This design was run with a modified .lib file in place of the original IHP SG13G2 PDK's. Gate delays, capacitances and power were changed (see the excerpt below), so these are not the results of the original IHP SG13G2. The PDK's .lef, .gds and wire RC files are unchanged.

--- src/rtl/mac_accumulate_stage.sv ---
// mac_accumulate_stage: per-lane or fused accumulator for the multiplier array, result handed off by valid/ready.
// Define MAC_ACC_SAT_EN for saturating adds with a sticky ovf; otherwise adds wrap and ovf is 0.
module mac_accumulate_stage #(
  parameter int LANES = 4,
  parameter int ACC_W = 12
) (
  input  logic                   clk,
  input  logic                   rst,
  input  logic                   mode,
  input  logic [4*LANES-1:0]     prod,
  input  logic                   in_valid,
  input  logic                   in_last,
  output logic                   in_ready,
  output logic [ACC_W*LANES-1:0] acc_out,
  output logic                   out_valid,
  input  logic                   out_ready,
  output logic [7:0]             beat_cnt,
  output logic                   ovf
);
`ifdef MAC_ACC_SAT_EN
  localparam int SW = ACC_W + 1;
`else
  localparam int SW = ACC_W;
`endif
  typedef enum logic [1:0] {IDLE, ACC, DONE} state_t;
  state_t state, state_n;
  logic mode_q, eff_mode, accept, handoff;
  logic [ACC_W-1:0] acc [LANES];
  logic [ACC_W-1:0] nxt [LANES];
  logic [SW-1:0] add [LANES];
  logic [SW-1:0] fsum;
`ifdef MAC_ACC_SAT_EN
  logic [LANES-1:0] lane_ovf;
`endif
  assign accept   = in_valid && in_ready;
  assign handoff  = out_valid && out_ready;
  // mode is only honoured on a frame's first beat; later beats use the latched copy
  assign eff_mode = (state == IDLE) ? mode : mode_q;
  always_ff @(posedge clk) begin
    if (rst) state <= IDLE;
    else     state <= state_n;
  end
  always_comb begin
    state_n = state;
    if (state == DONE) state_n = handoff ? IDLE : DONE;
    else if (accept)   state_n = in_last ? DONE : ACC;
  end
  always_comb begin
    in_ready  = state != DONE;
    out_valid = state == DONE;
  end
  always_comb begin
    fsum = '0;
    for (int i = 0; i < LANES; i++) fsum = fsum + SW'(prod[4*i +: 4]);
    for (int i = 0; i < LANES; i++) begin
      add[i] = SW'(acc[i]) + (eff_mode ? ((i == 0) ? fsum : '0) : SW'(prod[4*i +: 4]));
`ifdef MAC_ACC_SAT_EN
      lane_ovf[i] = add[i][ACC_W];
      nxt[i]      = lane_ovf[i] ? '1 : add[i][ACC_W-1:0];
`else
      nxt[i]      = add[i];
`endif
    end
  end
  always_ff @(posedge clk) begin
    if (rst) begin
      mode_q   <= 1'b0;
      beat_cnt <= '0;
      for (int i = 0; i < LANES; i++) acc[i] <= '0;
    end else begin
      if (state == IDLE && accept) mode_q <= mode;
      if (accept) begin
        beat_cnt <= (beat_cnt == 8'hff) ? beat_cnt : beat_cnt + 8'd1;
        for (int i = 0; i < LANES; i++) acc[i] <= nxt[i];
      end else if (handoff) begin
        beat_cnt <= '0;
        for (int i = 0; i < LANES; i++) acc[i] <= '0;
      end
    end
  end
`ifdef MAC_ACC_SAT_EN
  always_ff @(posedge clk) begin
    if (rst || handoff)          ovf <= 1'b0;
    else if (accept && |lane_ovf) ovf <= 1'b1;
  end
`else
  assign ovf = 1'b0;
`endif
  for (genvar g = 0; g < LANES; g++) begin : g_out
    assign acc_out[ACC_W*g +: ACC_W] = acc[g];
  end
endmodule

--- config.mk ---
export PLATFORM = ihp-sg13g2
export DESIGN_NAME = mac_accumulate_stage
export DESIGN_NICKNAME = d
export VERILOG_FILES = /design/src/rtl/mac_accumulate_stage.sv
export SDC_FILE = /design/constraint.sdc
export NUM_CORES = 1
export LEC_CHECK = 0
export BUFFER_PORTS_ARGS = -buffer_cell sg13g2_buf_2
export CAP_MARGIN = 20
export CORE_MARGIN = 24
export CORE_UTILIZATION = 62
export DETAILED_ROUTE_END_ITERATION = 10
export LIB_FILES = /design/modified/sg13g2_stdcell_typ_1p20V_25C.lib
export PLACE_DENSITY_LB_ADDON = 0.2
export SETUP_SLACK_MARGIN = 0.3
export SYNTH_ARGS = -nofsm -noshare
export SYNTH_HDL_FRONTEND = slang
export SYNTH_SLANG_ARGS = --single-unit
--- constraint.sdc ---
create_clock -name clk -period 6.3 [get_ports clk]
set_input_delay 0.945 -clock clk [delete_from_list [all_inputs] [get_ports clk]]
set_output_delay 0.945 -clock clk [all_outputs]
set_load 0.05 [all_outputs]
--- ihp-sg13g2_excerpts/config.mk ---
# Some lines of ihp-sg13g2/config.mk
# A value set with ?= is a default, which the design's own settings replace.
export DONT_USE_CELLS += \
sg13g2_lgcp_1 \
sg13g2_sighold \
sg13g2_slgcp_1 \
sg13g2_dfrbp_2
export IO_PLACER_V ?= Metal2
export IO_PLACER_H ?= Metal3
export CORE_MARGIN ?= 17.5
export PLACE_DENSITY ?= 0.65
export MIN_ROUTING_LAYER    ?= Metal2
export MAX_ROUTING_LAYER    ?= Metal5
--- ihp-sg13g2_excerpts/tech.lef ---
# Some lines of ihp-sg13g2/lef/sg13g2_tech.lef
LAYER Metal1
  TYPE ROUTING ;
  DIRECTION HORIZONTAL ;
  PITCH 0.42 ;
  WIDTH 0.16 ;
END Metal1
LAYER Metal2
  TYPE ROUTING ;
  DIRECTION VERTICAL ;
  PITCH 0.48 ;
  WIDTH 0.20 ;
END Metal2
LAYER Metal3
  TYPE ROUTING ;
  DIRECTION HORIZONTAL ;
  PITCH 0.42 ;
  WIDTH 0.20 ;
END Metal3
LAYER Metal4
  TYPE ROUTING ;
  DIRECTION VERTICAL ;
  PITCH 0.48 ;
  WIDTH 0.20 ;
END Metal4
LAYER Metal5
  TYPE ROUTING ;
  DIRECTION HORIZONTAL ;
  PITCH 0.42 ;
  WIDTH 0.20 ;
END Metal5
# Some lines of ihp-sg13g2/lef/sg13g2_stdcell.lef
SITE CoreSite
  CLASS CORE ;
  SIZE 0.48 BY 3.78 ;
END CoreSite
--- ihp-sg13g2_excerpts/setRC.tcl ---
# Some lines of ihp-sg13g2/setRC.tcl
# Resistance in kohm and capacitance in pF, per um of wire. Final timing uses extracted values instead.
set_layer_rc -layer Metal2 -resistance 2.53519E-03 -capacitance 1.69121E-04
set_layer_rc -layer Metal3 -resistance 1.54329E-03 -capacitance 1.82832E-04
set_layer_rc -layer Metal4 -resistance 6.31424E-04 -capacitance 1.66454E-04
set_layer_rc -layer Metal5 -resistance 6.84051E-04 -capacitance 8.57431E-05
set_wire_rc -signal -resistance 2.07259E-03 -capacitance 1.73072E-04
set_wire_rc -clock -resistance 2.48603E-03 -capacitance 1.44812E-04
--- ihp-sg13g2_excerpts/modified/cells.lib ---
/* Modified .lib (not the original IHP SG13G2 values) */
/* An excerpt, not the whole library; the values are the modified ones that the flow read. It holds,
   for a selection of cell families, the type with the most instances after synthesis (run 1). Some
   cells of the worst setup path after synthesis (run 1) are included. Delay tables are given for
   some arcs of that path, cut to the rows and columns near its slews and loads. Of an arc's
   conditions, only those that set its delay on the path are kept. The other tables are samples, cut
   to their first index points. Other cells, attributes and tables are omitted. */
/* /design/modified/sg13g2_stdcell_typ_1p20V_25C.lib (modified) */
library (sg13g2_stdcell_typ_1p20V_25C) {
  delay_model : table_lookup;
  capacitive_load_unit (1,pf);
  leakage_power_unit : "1pW";
  time_unit : "1ns";
  voltage_unit : "1V";
  nom_voltage : 1.2;
  power_lut_template (POWER_7x7ds1) {
    variable_1 : input_transition_time;
    variable_2 : total_output_net_capacitance;
  }
  lu_table_template (TIMING_DELAY_7x7ds1) {
    variable_1 : input_net_transition;
    variable_2 : total_output_net_capacitance;
  }
  power_lut_template (passive_POWER_7x1ds1) {
    variable_1 : input_transition_time;
  }
  cell (sg13g2_a21oi_1) {
    area : 9.072;
    cell_leakage_power : 144.241;
    pin (Y) {
      direction : "output";
      function : "!((A1*A2)+B1)";
    }
    pin (A1) {
      direction : "input";
      capacitance : 0.00346601;
    }
    pin (A2) {
      direction : "input";
      capacitance : 0.00350691;
    }
    pin (B1) {
      direction : "input";
      capacitance : 0.00331003;
    }
  }
  cell (sg13g2_a21oi_2) {
    area : 14.5152;
    pin (Y) {
      direction : "output";
      function : "!((A1*A2)+B1)";
      timing () {
        related_pin : "A2";
        timing_sense : negative_unate;
        timing_type : combinational;
        cell_rise (TIMING_DELAY_7x7ds1) {
          index_1 ("0.0186, 0.0966, 0.174, 0.3294");
          index_2 ("0.001, 0.0468");
          values ( \
            "0.044876, 0.163436", \
            "0.0691228, 0.192593", \
            "0.0831909, 0.217088", \
            "0.101238, 0.260357" \
          );
        }
      }
    }
    pin (A1) {
      direction : "input";
      capacitance : 0.006685;
    }
    pin (A2) {
      direction : "input";
      capacitance : 0.00699232;
    }
    pin (B1) {
      direction : "input";
      capacitance : 0.00648613;
    }
  }
  cell (sg13g2_and2_1) {
    area : 9.072;
    cell_leakage_power : 103.208;
    pin (X) {
      direction : "output";
      function : "(A*B)";
    }
    pin (A) {
      direction : "input";
      capacitance : 0.00325448;
    }
    pin (B) {
      direction : "input";
      capacitance : 0.00324623;
    }
  }
  cell (sg13g2_and3_2) {
    area : 12.7008;
    pin (X) {
      direction : "output";
      function : "(A*B*C)";
      timing () {
        related_pin : "B";
        timing_sense : positive_unate;
        timing_type : combinational;
        cell_fall (TIMING_DELAY_7x7ds1) {
          index_1 ("0.0966, 0.174");
          index_2 ("0.001, 0.0468, 0.078");
          values ( \
            "0.104144, 0.163077, 0.194661", \
            "0.129342, 0.190099, 0.221876" \
          );
        }
      }
    }
    pin (A) {
      direction : "input";
      capacitance : 0.00326971;
    }
    pin (B) {
      direction : "input";
      capacitance : 0.00323067;
    }
    pin (C) {
      direction : "input";
      capacitance : 0.00323564;
    }
  }
  cell (sg13g2_buf_1) {
    area : 7.2576;
    cell_leakage_power : 93.7694;
    pin (X) {
      direction : "output";
      function : "A";
    }
    pin (A) {
      direction : "input";
      capacitance : 0.00258026;
    }
  }
  cell (sg13g2_buf_16) {
    area : 45.36;
    pin (X) {
      direction : "output";
      function : "A";
      timing () {
        related_pin : "A";
        timing_sense : positive_unate;
        timing_type : combinational;
        cell_fall (TIMING_DELAY_7x7ds1) {
          index_1 ("0.0186, 0.0966");
          index_2 ("0.001, 0.3744");
          values ( \
            "0.0574418, 0.1179", \
            "0.0911429, 0.152778" \
          );
        }
      }
    }
    pin (A) {
      direction : "input";
      capacitance : 0.0194369;
    }
  }
  cell (sg13g2_dfrbpq_1) {
    area : 48.9888;
    cell_leakage_power : 566.673;
    pin (Q) {
      direction : "output";
      function : "IQ";
      timing () {
        related_pin : "CLK";
        timing_sense : non_unate;
        timing_type : rising_edge;
        cell_rise (TIMING_DELAY_7x7ds1) {
          index_1 ("0.0186, 0.0966, 0.174");
          index_2 ("0.001, 0.0234, 0.039");
          values ( \
            "0.17038, 0.241496, 0.28871", \
            "0.211332, 0.283075, 0.330416", \
            "0.239312, 0.310923, 0.358251" \
          );
        }
      }
    }
    pin (CLK) {
      direction : "input";
      capacitance : 0.00337901;
      internal_power () {
        rise_power (passive_POWER_7x1ds1) {
          index_1 ("0.0186, 0.0966");
          values ( \
            "0.00762229, 0.00735574" \
          );
        }
      }
    }
    pin (D) {
      direction : "input";
      capacitance : 0.00173194;
    }
    pin (RESET_B) {
      direction : "input";
      capacitance : 0.00620573;
    }
    ff (IQ,IQN) {
      clear : "RESET_B'";
      clocked_on : "CLK";
      next_state : "D";
    }
  }
  cell (sg13g2_inv_1) {
    area : 5.4432;
    cell_leakage_power : 79.384;
    pin (Y) {
      direction : "output";
      function : "!(A)";
      timing () {
        related_pin : "A";
        timing_sense : negative_unate;
        timing_type : combinational;
        cell_rise (TIMING_DELAY_7x7ds1) {
          index_1 ("0.0186, 0.0966");
          index_2 ("0.001, 0.0234, 0.039");
          values ( \
            "0.0211816, 0.0874438, 0.131981", \
            "0.0410284, 0.1312, 0.177512" \
          );
        }
      }
    }
    pin (A) {
      direction : "input";
      capacitance : 0.00384238;
    }
  }
  cell (sg13g2_mux2_1) {
    area : 18.144;
    cell_leakage_power : 172.437;
    pin (X) {
      direction : "output";
      function : "(!S*A0)+(S*A1)";
    }
    pin (A0) {
      direction : "input";
      capacitance : 0.00286397;
    }
    pin (A1) {
      direction : "input";
      capacitance : 0.00297115;
    }
    pin (S) {
      direction : "input";
      capacitance : 0.00520182;
    }
  }
  cell (sg13g2_mux2_2) {
    area : 19.9584;
    pin (X) {
      direction : "output";
      function : "(!S*A0)+(S*A1)";
      timing () {
        related_pin : "S";
        timing_sense : negative_unate;
        timing_type : combinational;
        when : "(A0 * !A1)";
        cell_fall (TIMING_DELAY_7x7ds1) {
          index_1 ("0.0186, 0.0966, 0.174");
          index_2 ("0.001, 0.0468");
          values ( \
            "0.15996, 0.238554", \
            "0.193317, 0.272163", \
            "0.214624, 0.293276" \
          );
        }
      }
    }
    pin (A0) {
      direction : "input";
      capacitance : 0.00285524;
    }
    pin (A1) {
      direction : "input";
      capacitance : 0.00296153;
    }
    pin (S) {
      direction : "input";
      capacitance : 0.00519345;
    }
  }
  cell (sg13g2_nand2_1) {
    area : 7.2576;
    cell_leakage_power : 87.7452;
    pin (Y) {
      direction : "output";
      function : "!(A*B)";
    }
    pin (A) {
      direction : "input";
      capacitance : 0.00386715;
    }
    pin (B) {
      direction : "input";
      capacitance : 0.00399068;
    }
  }
  cell (sg13g2_nand4_1) {
    area : 10.8864;
    pin (Y) {
      direction : "output";
      function : "!(A*B*C*D)";
      timing () {
        related_pin : "A";
        timing_sense : negative_unate;
        timing_type : combinational;
        cell_fall (TIMING_DELAY_7x7ds1) {
          index_1 ("0.0966, 0.174");
          index_2 ("0.001, 0.0234");
          values ( \
            "0.0649614, 0.210211", \
            "0.0793283, 0.236141" \
          );
        }
      }
    }
    pin (A) {
      direction : "input";
      capacitance : 0.00384718;
    }
    pin (B) {
      direction : "input";
      capacitance : 0.00403386;
    }
    pin (C) {
      direction : "input";
      capacitance : 0.00405895;
    }
    pin (D) {
      direction : "input";
      capacitance : 0.00401912;
    }
  }
  cell (sg13g2_nor2_1) {
    area : 7.2576;
    cell_leakage_power : 71.3142;
    pin (Y) {
      direction : "output";
      function : "!(A+B)";
      timing () {
        related_pin : "A";
        timing_sense : negative_unate;
        timing_type : combinational;
        cell_rise (TIMING_DELAY_7x7ds1) {
          index_1 ("0.0186, 0.0966");
          index_2 ("0.001, 0.0234, 0.039");
          values ( \
            "0.0436258, 0.179834, 0.273204", \
            "0.068235, 0.212202, 0.305886" \
          );
        }
      }
      internal_power () {
        related_pin : "B";
        rise_power (POWER_7x7ds1) {
          index_1 ("0.0186, 0.0966");
          index_2 ("0.001, 0.0234");
          values ( \
            "0.00111646, 0.00132528", \
            "0.00107476, 0.00119868" \
          );
        }
      }
    }
    pin (A) {
      direction : "input";
      capacitance : 0.00340556;
    }
    pin (B) {
      direction : "input";
      capacitance : 0.00326935;
    }
  }
  cell (sg13g2_o21ai_1) {
    area : 9.072;
    cell_leakage_power : 113.976;
    pin (Y) {
      direction : "output";
      function : "!((A1+A2)*B1)";
      timing () {
        related_pin : "B1";
        timing_sense : negative_unate;
        timing_type : combinational;
        when : "(!A1 * A2)";
        cell_rise (TIMING_DELAY_7x7ds1) {
          index_1 ("0.0186, 0.0966");
          index_2 ("0.001, 0.0234, 0.039");
          values ( \
            "0.0306672, 0.12152, 0.182697", \
            "0.0584906, 0.17229, 0.234797" \
          );
        }
      }
    }
    pin (A1) {
      direction : "input";
      capacitance : 0.00340527;
    }
    pin (A2) {
      direction : "input";
      capacitance : 0.00337401;
    }
    pin (B1) {
      direction : "input";
      capacitance : 0.00324173;
    }
  }
  cell (sg13g2_or3_2) {
    area : 14.5152;
    cell_leakage_power : 122.677;
    pin (X) {
      direction : "output";
      function : "(A+B+C)";
      timing () {
        related_pin : "B";
        timing_sense : positive_unate;
        timing_type : combinational;
        cell_fall (TIMING_DELAY_7x7ds1) {
          index_1 ("0.0186, 0.0966, 0.174");
          index_2 ("0.001, 0.0468, 0.078");
          values ( \
            "0.168742, 0.263324, 0.305573", \
            "0.198588, 0.293511, 0.336276", \
            "0.22315, 0.318725, 0.361489" \
          );
        }
      }
    }
    pin (A) {
      direction : "input";
      capacitance : 0.00387853;
    }
    pin (B) {
      direction : "input";
      capacitance : 0.00378231;
    }
    pin (C) {
      direction : "input";
      capacitance : 0.00359506;
    }
  }
  cell (sg13g2_tiehi) {
    area : 7.2576;
    cell_leakage_power : 41.2269;
    pin (L_HI) {
      direction : "output";
      function : "1";
    }
  }
  cell (sg13g2_xnor2_1) {
    area : 14.5152;
    cell_leakage_power : 161.657;
    pin (Y) {
      direction : "output";
      function : "!(A^B)";
      timing () {
        related_pin : "B";
        timing_sense : positive_unate;
        timing_type : combinational;
        when : "A";
        cell_rise (TIMING_DELAY_7x7ds1) {
          index_1 ("0.0186, 0.0966, 0.174, 0.3294, 0.6408");
          index_2 ("0.001, 0.0234, 0.039, 0.0648");
          values ( \
            "0.0592226, 0.11736, 0.154602, 0.216505", \
            "0.087288, 0.146736, 0.184325, 0.246234", \
            "0.105861, 0.166086, 0.203856, 0.265796", \
            "0.132095, 0.194493, 0.23208, 0.293908", \
            "0.168629, 0.236857, 0.274604, 0.336049" \
          );
        }
      }
      timing () {
        related_pin : "B";
        timing_sense : non_unate;
        timing_type : combinational;
        cell_rise (TIMING_DELAY_7x7ds1) {
          index_1 ("0.0186, 0.0966, 0.174, 0.3294, 0.6408, 1.263");
          index_2 ("0.001, 0.0234, 0.039, 0.0648, 0.108");
          values ( \
            "0.0410118, 0.156783, 0.235103, 0.364406, 0.580641", \
            "0.065632, 0.188114, 0.266686, 0.396092, 0.61275", \
            "0.0810728, 0.217932, 0.297348, 0.426766, 0.643264", \
            "0.101971, 0.270133, 0.356879, 0.489941, 0.70675", \
            "0.130355, 0.350146, 0.456144, 0.606892, 0.834667", \
            "0.166463, 0.459786, 0.596456, 0.785832, 1.0526" \
          );
        }
      }
      internal_power () {
        related_pin : "B";
        rise_power (POWER_7x7ds1) {
          index_1 ("0.0186, 0.0966, 0.174");
          index_2 ("0.001, 0.0234");
          values ( \
            "0.00501144, 0.00499061", \
            "0.00479901, 0.00489833", \
            "0.00480252, 0.00490711" \
          );
        }
      }
    }
    pin (A) {
      direction : "input";
      capacitance : 0.00837647;
    }
    pin (B) {
      direction : "input";
      capacitance : 0.00758158;
    }
  }
}
# results with the modified .lib
Use of the excerpt's cells after synthesis (run 1)
Cells by type
  nor2_1: number 84, area 609.6 um^2
  dfrbpq_1: number 59, area 2890.3 um^2
  nand2_1: number 49, area 355.6 um^2
  o21ai_1: number 47, area 426.4 um^2
  xnor2_1: number 33, area 479.0 um^2
  a21oi_1: number 28, area 254.0 um^2
  inv_1: number 28, area 152.4 um^2
  buf_1: number 18, area 130.6 um^2
  and2_1: number 11, area 99.8 um^2
  a21oi_2: number 9, area 130.6 um^2
  mux2_1: number 6, area 108.9 um^2
  or3_2: number 6, area 87.1 um^2
  nand4_1: number 6, area 65.3 um^2
  buf_16: number 2, area 90.7 um^2
  and3_2: number 2, area 25.4 um^2
  mux2_2: number 1, area 20.0 um^2
  tiehi: number 1, area 7.3 um^2
  types not in the excerpt (24): number 133, area 1594.2 um^2
  all cells: number 523, area 7527.3 um^2

Cell delays on the worst setup path before layout (run 1)
OpenSTA, ideal clock, no wires.
Start of the path
  path kind: input -> register
  input arrival: 0.9450 ns
Arcs
  buf_16: arc A -> X, edge in and out fall -> fall, input slew 0.0000 ns, output load 0.0379 pF, arc delay 0.0554 ns
  xnor2_1: arc A -> Y, edge in and out fall -> rise, input slew 0.0204 ns, output load 0.0076 pF, arc delay 0.0818 ns
  xnor2_1: arc B -> Y, edge in and out rise -> rise, input slew 0.0805 ns, output load 0.0435 pF, arc delay 0.2826 ns
  xnor2_1: arc B -> Y, edge in and out rise -> rise, input slew 0.3318 ns, output load 0.0052 pF, arc delay 0.1442 ns
  mux2_2: arc S -> X, edge in and out rise -> fall, input slew 0.1068 ns, output load 0.0101 pF, arc delay 0.2118 ns
  o21ai_1: arc B1 -> Y, edge in and out fall -> rise, input slew 0.0475 ns, output load 0.0074 pF, arc delay 0.0695 ns
  nand4_1: arc A -> Y, edge in and out rise -> fall, input slew 0.1339 ns, output load 0.0107 pF, arc delay 0.1374 ns
  a21oi_2: arc A2 -> Y, edge in and out fall -> rise, input slew 0.1283 ns, output load 0.0184 pF, arc delay 0.1233 ns
  a221oi_1: arc B2 -> Y, edge in and out rise -> fall, input slew 0.0958 ns, output load 0.0098 pF, arc delay 0.1056 ns
  and3_2: arc B -> X, edge in and out fall -> fall, input slew 0.0996 ns, output load 0.0171 pF, arc delay 0.1258 ns
  buf_8: arc A -> X, edge in and out fall -> fall, input slew 0.0392 ns, output load 0.0348 pF, arc delay 0.0772 ns
  or3_2: arc B -> X, edge in and out fall -> fall, input slew 0.0265 ns, output load 0.0069 pF, arc delay 0.1839 ns
  a21oi_2: arc A2 -> Y, edge in and out fall -> rise, input slew 0.0507 ns, output load 0.0017 pF, arc delay 0.0568 ns
End of the path
  arrival time: 2.6002 ns
  data required time: 6.1636 ns
  path slack: 3.5634 ns

# results with the modified .lib
==> metrics, run 1 <==
run status finished, violations left; failing checks fanout limit; CTS Sinks 59; WHS Path Cells 2; P_int between 0.5 and 0.6 mW; Sw Ratio 0.3472; ys flop type dfrbpq_1; reg2reg setup slack 3.77 ns; maxcap violations 0; Fmax achieved around 320 MHz; initial antenna violation count 0; Worst EP arrival 3.27 ns; max-fanout violation count 1; Total GRT Usage 0.08239; Hold Buf Count CTS 0; DIE AREA 25020 um2; Gate power share 0.226; clock latency at the later pin of the worst-skew pair slightly above 0.3 ns; Flop pwr share 0.476; CTS resizes 0; minimum clock period 3.095 ns; power density over cell area around 90 nW/um2; min-delay src acc[3][11]; Post-DP HPWL between 10000 and 15000 um; cell area after synthesis 7528 um2; core area approximately 12000 um2; syn_area_per_cell 14.39 um2; row count 28; initial core utilization 0.6471; pin count of the biggest net entering global routing 17; # IOs just over 80; DRC Markers 0; CTS H-tree lvls 4; Die H 158.2 um; share of cells above drive strength 1 0.1778; Detailed Route Iter0 Violations about 240; Net Sw Power between 0.2 and 0.3 mW; routed vias/inst ~5.8; hold worst-path end acc[3][11]; Routed Wire Length ~15000 um; yosys warns 1; post-route ant nets 0; Clock Tree Root buf_4; CP Capture Type flop; first-pass GRT wire length between 20000 and 25000 um; non-filler cells in the finished layout 675; pre-CTS setup slack 2.979 ns; Slew Limit Headroom 0.7897; setup_tns 0 ns; Max IR drop VDD 1184 uV; post-synthesis cell type count 41; total grt overflow 0; Clock Pin Slew Worst Setup and Hold Paths ~0.030 ns; final hold violation count 0; Syn Inst Count about 520; Placed Cells roughly 650; vias in the first global route 3792; RePlAce Congestion 0.4934; Hold Path Class flop to flop; Die W 158.2 um; Worst Skew about 0.003 ns; Seq/Total Area, Yosys 0.3840; RR Startpoint state[0]; most common cell after layout, fill and taps aside nor2_1; clock network fraction of total power 0.299; vias roughly 3900; Worst-Margin Slew around 0.53 ns; final worst slack roughly 3.2 ns; Synth Register Bits 59; Startpoint Class primary input; critical path peak fanout 8; worst r2r path cells 13; First-pass DRT Iterations 5; # nets final approximately 690; # diodes 0; Leakage around 190 nW; crit share post-route 0.4913; Setup-failing EPs final 0; CTS tree done; Clock Tree Buf Depth 2; Area growth syn-to-layout 17.74%; reg2reg end acc[0][9]; WS Path Type primary input to flop; RSZ-0062 raised after global routing false; Setup Buffers After CTS 0; commonest non-fill, non-tap cells in the layout nor2_1 (84), buf_2 (79), dfrbpq_1 (59), tiehi (59), nand2_1 (49); cts bufs inserted 17; Port-buffer cells 79; routed wirelength normalized by instance count roughly 22 um; CP required 6.47 ns; max-slew violations 0; Well-Tap Cells 0
per-layer routing:
metal,wire [um],GRT usage,up-vias,share of wire
Metal3,6084,0.1203,96,0.41
Metal2,8290,0.2203,1735,0.56
Metal1,-,-,2055,-
Metal5,0,0,-,0
Metal4,538,0.0007410,0,0.036
power by group through the flow:
stage	logic (mW)	clock network (mW)	registers (mW)
2_1_floorplan	0.118	0	0.402
3_3_place_gp	0.171	0	0.380
3_5_place_dp	0.177	0	0.381
4_1_cts	0.178	0.244	0.378
5_1_grt	0.198	0.262	0.380
6_report	0.179	0.237	0.378
Yosys cell counts, types with 7 or more instances:
cell / count / area, um2
a21oi_2: 9 / 130.6
buf_1: 18 / 130.6
dfrbpq_1: 59 / 2890
inv_1: 28 / 152.4
xnor2_1: 33 / 479.0
and2_1: 11 / 99.79
nand3_1: 16 / 145.2
a21o_1: 9 / 114.3
a221oi_1: 7 / 101.6
a22oi_1: 17 / 184.4
nor2_1: 84 / 609.6
nand2b_1: 7 / 63.50
o21ai_1: 47 / 426.4
and3_1: 7 / 88.91
xor2_1: 18 / 261.3
nand2_1: 49 / 355.6
nor3_1: 14 / 127.0
a21oi_1: 28 / 254.0
registers in the layout, summed over array words and instances (netlist names):
name / flops
beat_cnt: 8
state: 2
mode_q: 1
acc: 48
kinds of logic after synthesis:
kind of cell | Yosys count | share of synthesized area
compound gates | 117 | 0.1609
buf+inv | 59 | 0.07279
flops | 59 | 0.3840
xor+xnor | 51 | 0.09835
mux | 7 | 0.01711
other cells | 2 | 0.001928
simple gates | 228 | 0.2649
worst max path at each step:
stage                  start          to  slack (ns)
floorplan            prod[5]   acc[0][9]        3.56
global placement    prod[12]   acc[0][9]        3.12
detailed placement  prod[12]   acc[0][9]        2.98
CTS                 prod[12]  acc[0][10]        3.29
global route        prod[12]   acc[0][8]        3.09
finish              prod[12]   acc[0][9]        3.20
metrics by stage:
stage            util  hold slack [ns]  total power, mW  instance area (um2)
4_1_cts        0.7619           0.3533           0.7997                 8863
3_3_place_gp   0.7258           0.3346           0.5513                 8444
2_1_floorplan       -           0.3262           0.5200                 7949
3_5_place_dp   0.7258           0.3422           0.5577                 8444
6_report       0.7619           0.3512           0.7946                 8863
5_1_grt        0.7619           0.3678           0.8396                 8863
worst max-delay path, cell delays in order:
cell and delay [ns]:
buf_2 0.08, buf_1 0.17, inv_1 0.06, a221oi_1 0.44, a21oi_2 0.15, o21ai_1 0.20, nand2_2 0.10, o21ai_1 0.19
a21oi_2 0.12, a221oi_1 0.22, and3_2 0.21, buf_1 0.17, o21ai_1 0.14, a21oi_2 0.07
cell type report:
cell class / instances / area [um2]
clock buffer: 17 / 391.9
clock inverter: 5 / 27.22
fill: 531 / 2771
inverter: 28 / 152.4
multi-input combinational: 403 / 4075
sequential: 59 / 2890
tie: 60 / 435.5
timing repair buffer: 103 / 890.9
No activity file was read; power rests on OpenSTA's default activity.
==> inputs of run 2 (changes only) <==
- CORE_UTILIZATION: 62 -> 52
- clock period: 6.3 -> 2.5 ns (I/O delays scaled with it)
# results with the modified .lib
==> metrics, run 2 (synthesized netlist as in run 1, its figures left out) <==
Hold Buf Count CTS 0 (unchanged); core area 14060 um2 (+21%); maxcap violations 0 (unchanged); post-route ant nets 0 (unchanged); Total GRT Usage 0.07452 (-0.007870); # nets final 714 (+2.9%); Port-buffer cells 79 (unchanged); max reg flops 48 (unchanged); First-pass DRT Iterations 4 (-1); final hold violation count 0 (unchanged); Well-Tap Cells 0 (unchanged); CP max stage delay 0.22 ns (-0.22 ns); Worst-Margin Slew 0.3610 ns (-0.1662 ns); failing checks fanout limit; Clock Tree Buf Depth 2 (unchanged); Largest regs acc: 48 flops, beat_cnt: 8 flops, state: 2 flops; Setup-failing EPs final 0 (unchanged); Die W 168.3 um (+6.4%); # diodes 0 (unchanged); CP Capture Type flop; first-pass GRT wire length 24690 um (+4.9%); CTS tree done; CTS Sinks 59 (unchanged); RePlAce Congestion 0.4981 (+0.95%); Critical Path, Cell by Cell buf_2 -> or2_2 -> a221oi_1 -> xnor2_1 -> buf_1 -> buf_1 -> or2_1 -> mux2_1 -> nand4_1 -> a21oi_2 -> a221oi_1 -> and3_2 -> buf_2 -> or3_2 -> a21oi_2; initial antenna violation count 0 (unchanged); minimum clock period between 2 and 2.5 ns; pre-CTS setup slack -0.1103 ns (-3.090 ns); Routed Wire Length 15540 um (+4.2%); Largest Register acc; CTS H-tree lvls 4 (unchanged); Startpoint Class primary input; critical path peak fanout 8 (unchanged); Fmax achieved 465.8 MHz; Post-DP HPWL 12260 um (+3.1%); Clock Pin Slew Worst Setup and Hold Paths 0.03 ns (about the same); # IOs 81 (unchanged); Die H 168.3 um (+6.4%); cts bufs inserted 17 (unchanged); Worst Skew 0.002924 ns (+0.000006100 ns); crit share post-route 0.8587; initial core utilization 0.5354 (-0.1117); Layout Utilization 0.6415 (-0.1203); Clock Tree Root buf_4; total grt overflow 0 (unchanged); run status finished, violations left; pin count of the biggest net entering global routing 17 (unchanged); routed wirelength normalized by instance count 22.36 um (+1.2%); WS Path Type primary input to flop; commonest non-fill, non-tap cells in the layout nor2_1 (83), buf_2 (83), dfrbpq_1 (59), tiehi (59), nand2_1 (49); RSZ-0062 raised after global routing true; Slowest cell on crit path a221oi_1; final worst slack 0.3532 ns (-2.851 ns); Hold Path Class primary input to flop; max-slew violations 0 (unchanged); Leakage 282.5 nW (+53%); Overall Power 2.017 mW (+150%); Max IR drop VDD 6261 uV (+430%); Detailed Route Iter0 Violations 190 (-22%); share of cells above drive strength 1 0.1813 (+0.003517); max-fanout violation count 1 (unchanged); DRC Markers 0 (unchanged); routed vias/inst 5.719 (-0.65%); Slew Limit Headroom 0.8560 (+0.06630); Area growth syn-to-layout 19.84%; DIE AREA 28330 um2 (+13%); vias 3975 (+2.3%); vias in the first global route 3929 (+3.6%); row count 31 (+11%); power density over cell area 223.6 nW/um2 (+150%); CP required 2.67 ns (-3.80 ns); Worst EP arrival 2.32 ns (-0.95 ns); clock latency at the later pin of the worst-skew pair 0.31 ns (about the same)
run 2: changes by cell type in the layout (fill, tap and decap cells not counted):
cell,delta
buf_2,+4
mux2_2,+1
mux2_1,-1
buf_1,+16
nor2_1,-1
nor2_2,+1
run 2: area by class of cell:
| class | instances | area [um2] |
|---|---|---|
| Clock buffer | 17 | 391.9 |
| Multi-Input combinational cell | 403 | 4081 |
| Clock inverter | 5 | 27.22 |
| Sequential cell | 59 | 2890 |
| Tie cell | 60 | 435.5 |
| Inverter | 28 | 152.4 |
| Fill cell | 755 | 5040 |
| Timing Repair Buffer | 123 | 1043 |
run 2: what timing repair did:
item                                    in CTS  in global routing
resized for setup                            1                  2
pin swaps                                    3                 10
endpoints found under the setup margin       4                  7
setup buffers                                4                 12
run 2: path summary, 6_finish.rpt:
path	start	endpoint	slack (ns)	cells past startpoint
setup reg to reg	state[0]	acc[3][11]	0.40	12
hold / removal	in_last	state[0]	0.25	2
hold reg to reg	acc[2][3]	acc[2][3]	0.35	1
setup / recovery	prod[1]	acc[0][11]	0.35	15
run 2: metal layers:
| metal | vias to the layer above | GRT usage | wire (um) |
|---|---|---|---|
| Metal1 | 2096 | - | - |
| Metal2 | 1763 | 0.1948 | 8718 |
| Metal3 | 116 | 0.1097 | 6179 |
| Metal4 | 0 | 0.003637 | 639 |
| Metal5 | - | 0 | 0 |
run 2: critical path: cells and delay by family:
kind | cells | cell delay [ns]
mux | 1 | 0.11
xor+xnor | 1 | 0.19
buf+inv | 4 | 0.40
compound gates | 4 | 0.52
simple gates | 5 | 0.72
run 2: power by group:
group	internal [mW]	total, mW	switching (mW)
combinational	0.115	0.469	0.354
clock	0.279	0.595	0.316
sequential	0.920	0.953	0.0335
total	1.31	2.02	0.703
run 2: stage by stage:
stage	TNS [ns]	area, um2	cells	hold WS, ns
floorplan	0	7949	581	0.3262
global placement	0	8475	657	0.3331
detailed placement	-0.3920	8475	657	0.3494
CTS	0	8927	683	0.2217
global route	0	9021	695	0.2203
finish	0	9021	695	0.2451
==> inputs of run 3 (changes only) <==
- ABC_AREA: unset -> 1
- CORE_MARGIN: 24 -> unset
- CORE_UTILIZATION: 52 -> 51
- SLEW_MARGIN: unset -> 20
# results with the modified .lib
==> metrics, run 3 <==
Largest regs acc: 48 flops, beat_cnt: 8 flops, state: 2 flops; power density over cell area 213.6 nW/um2 (-4.5%); Synth area leaders dfrbpq_1 (41%), nand2_1 (11%), nand3_1 (8.0%); count leader, synth nand2_1; worst r2r path cells 34 (+22); pre-CTS setup slack 0.08869 ns (+0.1990 ns); # nets final 837 (+17%); Fmax achieved 387.2 MHz (-17%); Layout Utilization 0.7174 (+0.07580); RR Startpoint state[1]; reg2reg setup slack -0.08 ns (-0.48 ns); Area growth syn-to-layout 34.78%; Routed Wire Length 16710 um (+7.6%); First-pass DRT Iterations 4 (unchanged); clock latency at the later pin of the worst-skew pair 0.31 ns (about the same); Detailed Route Iter0 Violations 327 (+72%); clock network fraction of total power 0.295 (about the same); dpl cell area 8248 um2 (-2.7%); cts bufs inserted 17 (unchanged); core area 13280 um2 (-5.5%); critical path's most frequent cell buf_2; Worst EP arrival 2.76 ns (+0.44 ns); CTS H-tree lvls 4 (unchanged); CP max stage delay 0.20 ns (-0.02 ns); final hold violation count 0 (unchanged); reg2reg end mode_q; Post-DP HPWL 11540 um (-5.9%); Gate power share 0.241 (+0.009); commonest cells in the netlist nand2_1 (109), inv_1 (75), nand3_1 (62); max-slew violations 0 (unchanged); failing checks fanout limit, setup timing; RSZ-0062 raised after global routing true; Leakage 238.4 nW (-16%); CTS Sinks 59 (unchanged); final worst slack -0.08272 ns (-0.4359 ns); run status finished, violations left; Synth Register Bits 59 (unchanged); most common cell after layout, fill and taps aside nand2_1; Flop pwr share 0.464 (-0.008); Die H 152.7 um (-9.3%); Startpoint Class flop; setup_tns -0.08272 ns (-0.08272 ns); critical path peak fanout 3 (-5); Hold Path Class primary input to flop; Largest Register acc; initial antenna violation count 0 (unchanged); cell area after synthesis 7069 um2 (-6.1%); Seq/Total Area, Yosys 0.4089 (+0.02490); Setup-failing EPs final 1 (+1); routed vias/inst 5.413 (-5.4%); Total GRT Usage 0.09479 (+0.02027); Slew Limit Headroom 0.8482 (-0.007838); WHS Path Cells 2 (unchanged); WS Path Type flop to flop; first-pass GRT wire length 25620 um (+3.8%); Placed Cells 706 (+7.5%); Clock Pin Slew Worst Setup and Hold Paths 0.03 ns (about the same); Worst-Margin Slew 0.3807 ns (+0.01965 ns); commonest non-fill, non-tap cells in the layout nand2_1 (105), buf_2 (102), buf_1 (82); crit share post-route 1.033 (+0.1744); CP required 2.67 ns (about the same); Slowest cell on crit path dfrbpq_2; Sw Ratio 0.3434 (-0.005120); Port-buffer cells 79 (unchanged); Clock Tree Root buf_4; Clock Tree Buf Depth 2 (unchanged); post-route ant nets 0 (unchanged); Net Sw Power 0.6990 mW (-0.59%); Max IR drop VDD 3418 uV (-45%); total grt overflow 0 (unchanged); non-filler cells in the finished layout 818 (+18%); final hold slack 0.2311 ns (-0.01398 ns); CP Capture Type flop; max reg flops 48 (unchanged); vias in the first global route 4230 (+7.7%); vias 4428 (+11%); Overall Power 2.035 mW (+0.89%); syn_area_per_cell 12.60 um2 (-12%); pin count of the biggest net entering global routing 17 (unchanged); ys flop type dfrbpq_1; Worst Skew 0.003389 ns (+0.0004656 ns); crit path from state[1]; DRC Markers 0 (unchanged); routed wirelength normalized by instance count 20.43 um (-8.6%); # diodes 0 (unchanged); maxcap violations 0 (unchanged); minimum clock period 2.583 ns (+0.4359 ns); max-fanout violation count 1 (unchanged); Metal2 Wirelength 8937 um (+2.5%); hold worst-path end mode_q; # IOs 81 (unchanged); Well-Tap Cells 0 (unchanged); share of the synthesized area in the top cell type 0.4089 (+0.02490); RePlAce Congestion 0.5217 (+4.7%); Die W 152.7 um (-9.3%); top cell type by total area after synthesis dfrbpq_1; Metal4 wire len 1171 um (+83%); cell area after layout 9527 um2 (+5.6%); row count 30 (-3.2%); Syn Inst Count 561 (+7.3%); initial core utilization 0.5322 (-0.003114); share of cells above drive strength 1 0.2445 (+0.06320); yosys warns 1 (unchanged); post-synthesis cell type count 30 (-27%); DIE AREA 23330 um2 (-18%); top sig layer Metal4; P_int 1.336 mW (+1.7%); CTS tree done; Metal3 WL 6603 um (+6.9%); min-delay src rst
==> run 3: logic make-up (layout without fill, tap and decap cells) <==
| logic type | after synthesis | in the layout | synth area share |
|---|---|---|---|
| and+or+nand+nor | 289 | 289 | 0.3478 |
| AOI/OAI and AO/OA | 103 | 103 | 0.1399 |
| buffers and inverters | 103 | 302 | 0.09112 |
| xor gates and xnor gates | 5 | 5 | 0.01027 |
| DFF | 59 | 59 | 0.4089 |
| other | 2 | 60 | 0.002053 |
==> run 3: how the worst max path moves through the flow <==
stage	endpoint
2_1_floorplan	acc[0][11]
3_3_place_gp	acc[2][11]
3_5_place_dp	acc[2][11]
4_1_cts	acc[2][11]
5_1_grt	mode_q
6_report	mode_q
==> run 3: final cells by class <==
type,instances,area [um2]
clock buffers,17,391.9
clock inverters,5,27.22
fillers,689,3754
inverters,89,529.8
multi-input cells,397,3600
flip-flops and latches,59,2894
tie cells,60,435.5
repair buffers,191,1649
==> run 3: power groups by stage <==
| stage | logic (mW) | clock network, mW | registers [mW] |
|---|---|---|---|
| finish | 0.490 | 0.601 | 0.944 |
| global route | 0.537 | 0.663 | 0.948 |
| CTS | 0.437 | 0.616 | 0.943 |
| detailed placement | 0.403 | 0 | 0.951 |
| global placement | 0.394 | 0 | 0.950 |
| floorplan | 0.254 | 0 | 1.00 |
==> run 3: layer usage <==
metal   up-vias  GRT usage
Metal1     2302          -
Metal2     1939     0.2439
Metal3      187     0.1393
Metal4        0    0.01020
Metal5        -          0
==> run 3: what timing repair did <==
item,in CTS,in global routing
setup buffers,61,29
setup endpoints to repair,7,28
hold buffers,0,0
pin swaps,10,18
resized for setup,6,49
==> run 3: worst max-delay path, delay by kind of cell, from the launching register on <==
kind                   cells  cell delay, ns
AO/OA/AOI/OAI              1            0.06
buffers and inverters     31            2.00
flip-flops                 1            0.20
AND/OR/NAND/NOR            2            0.18
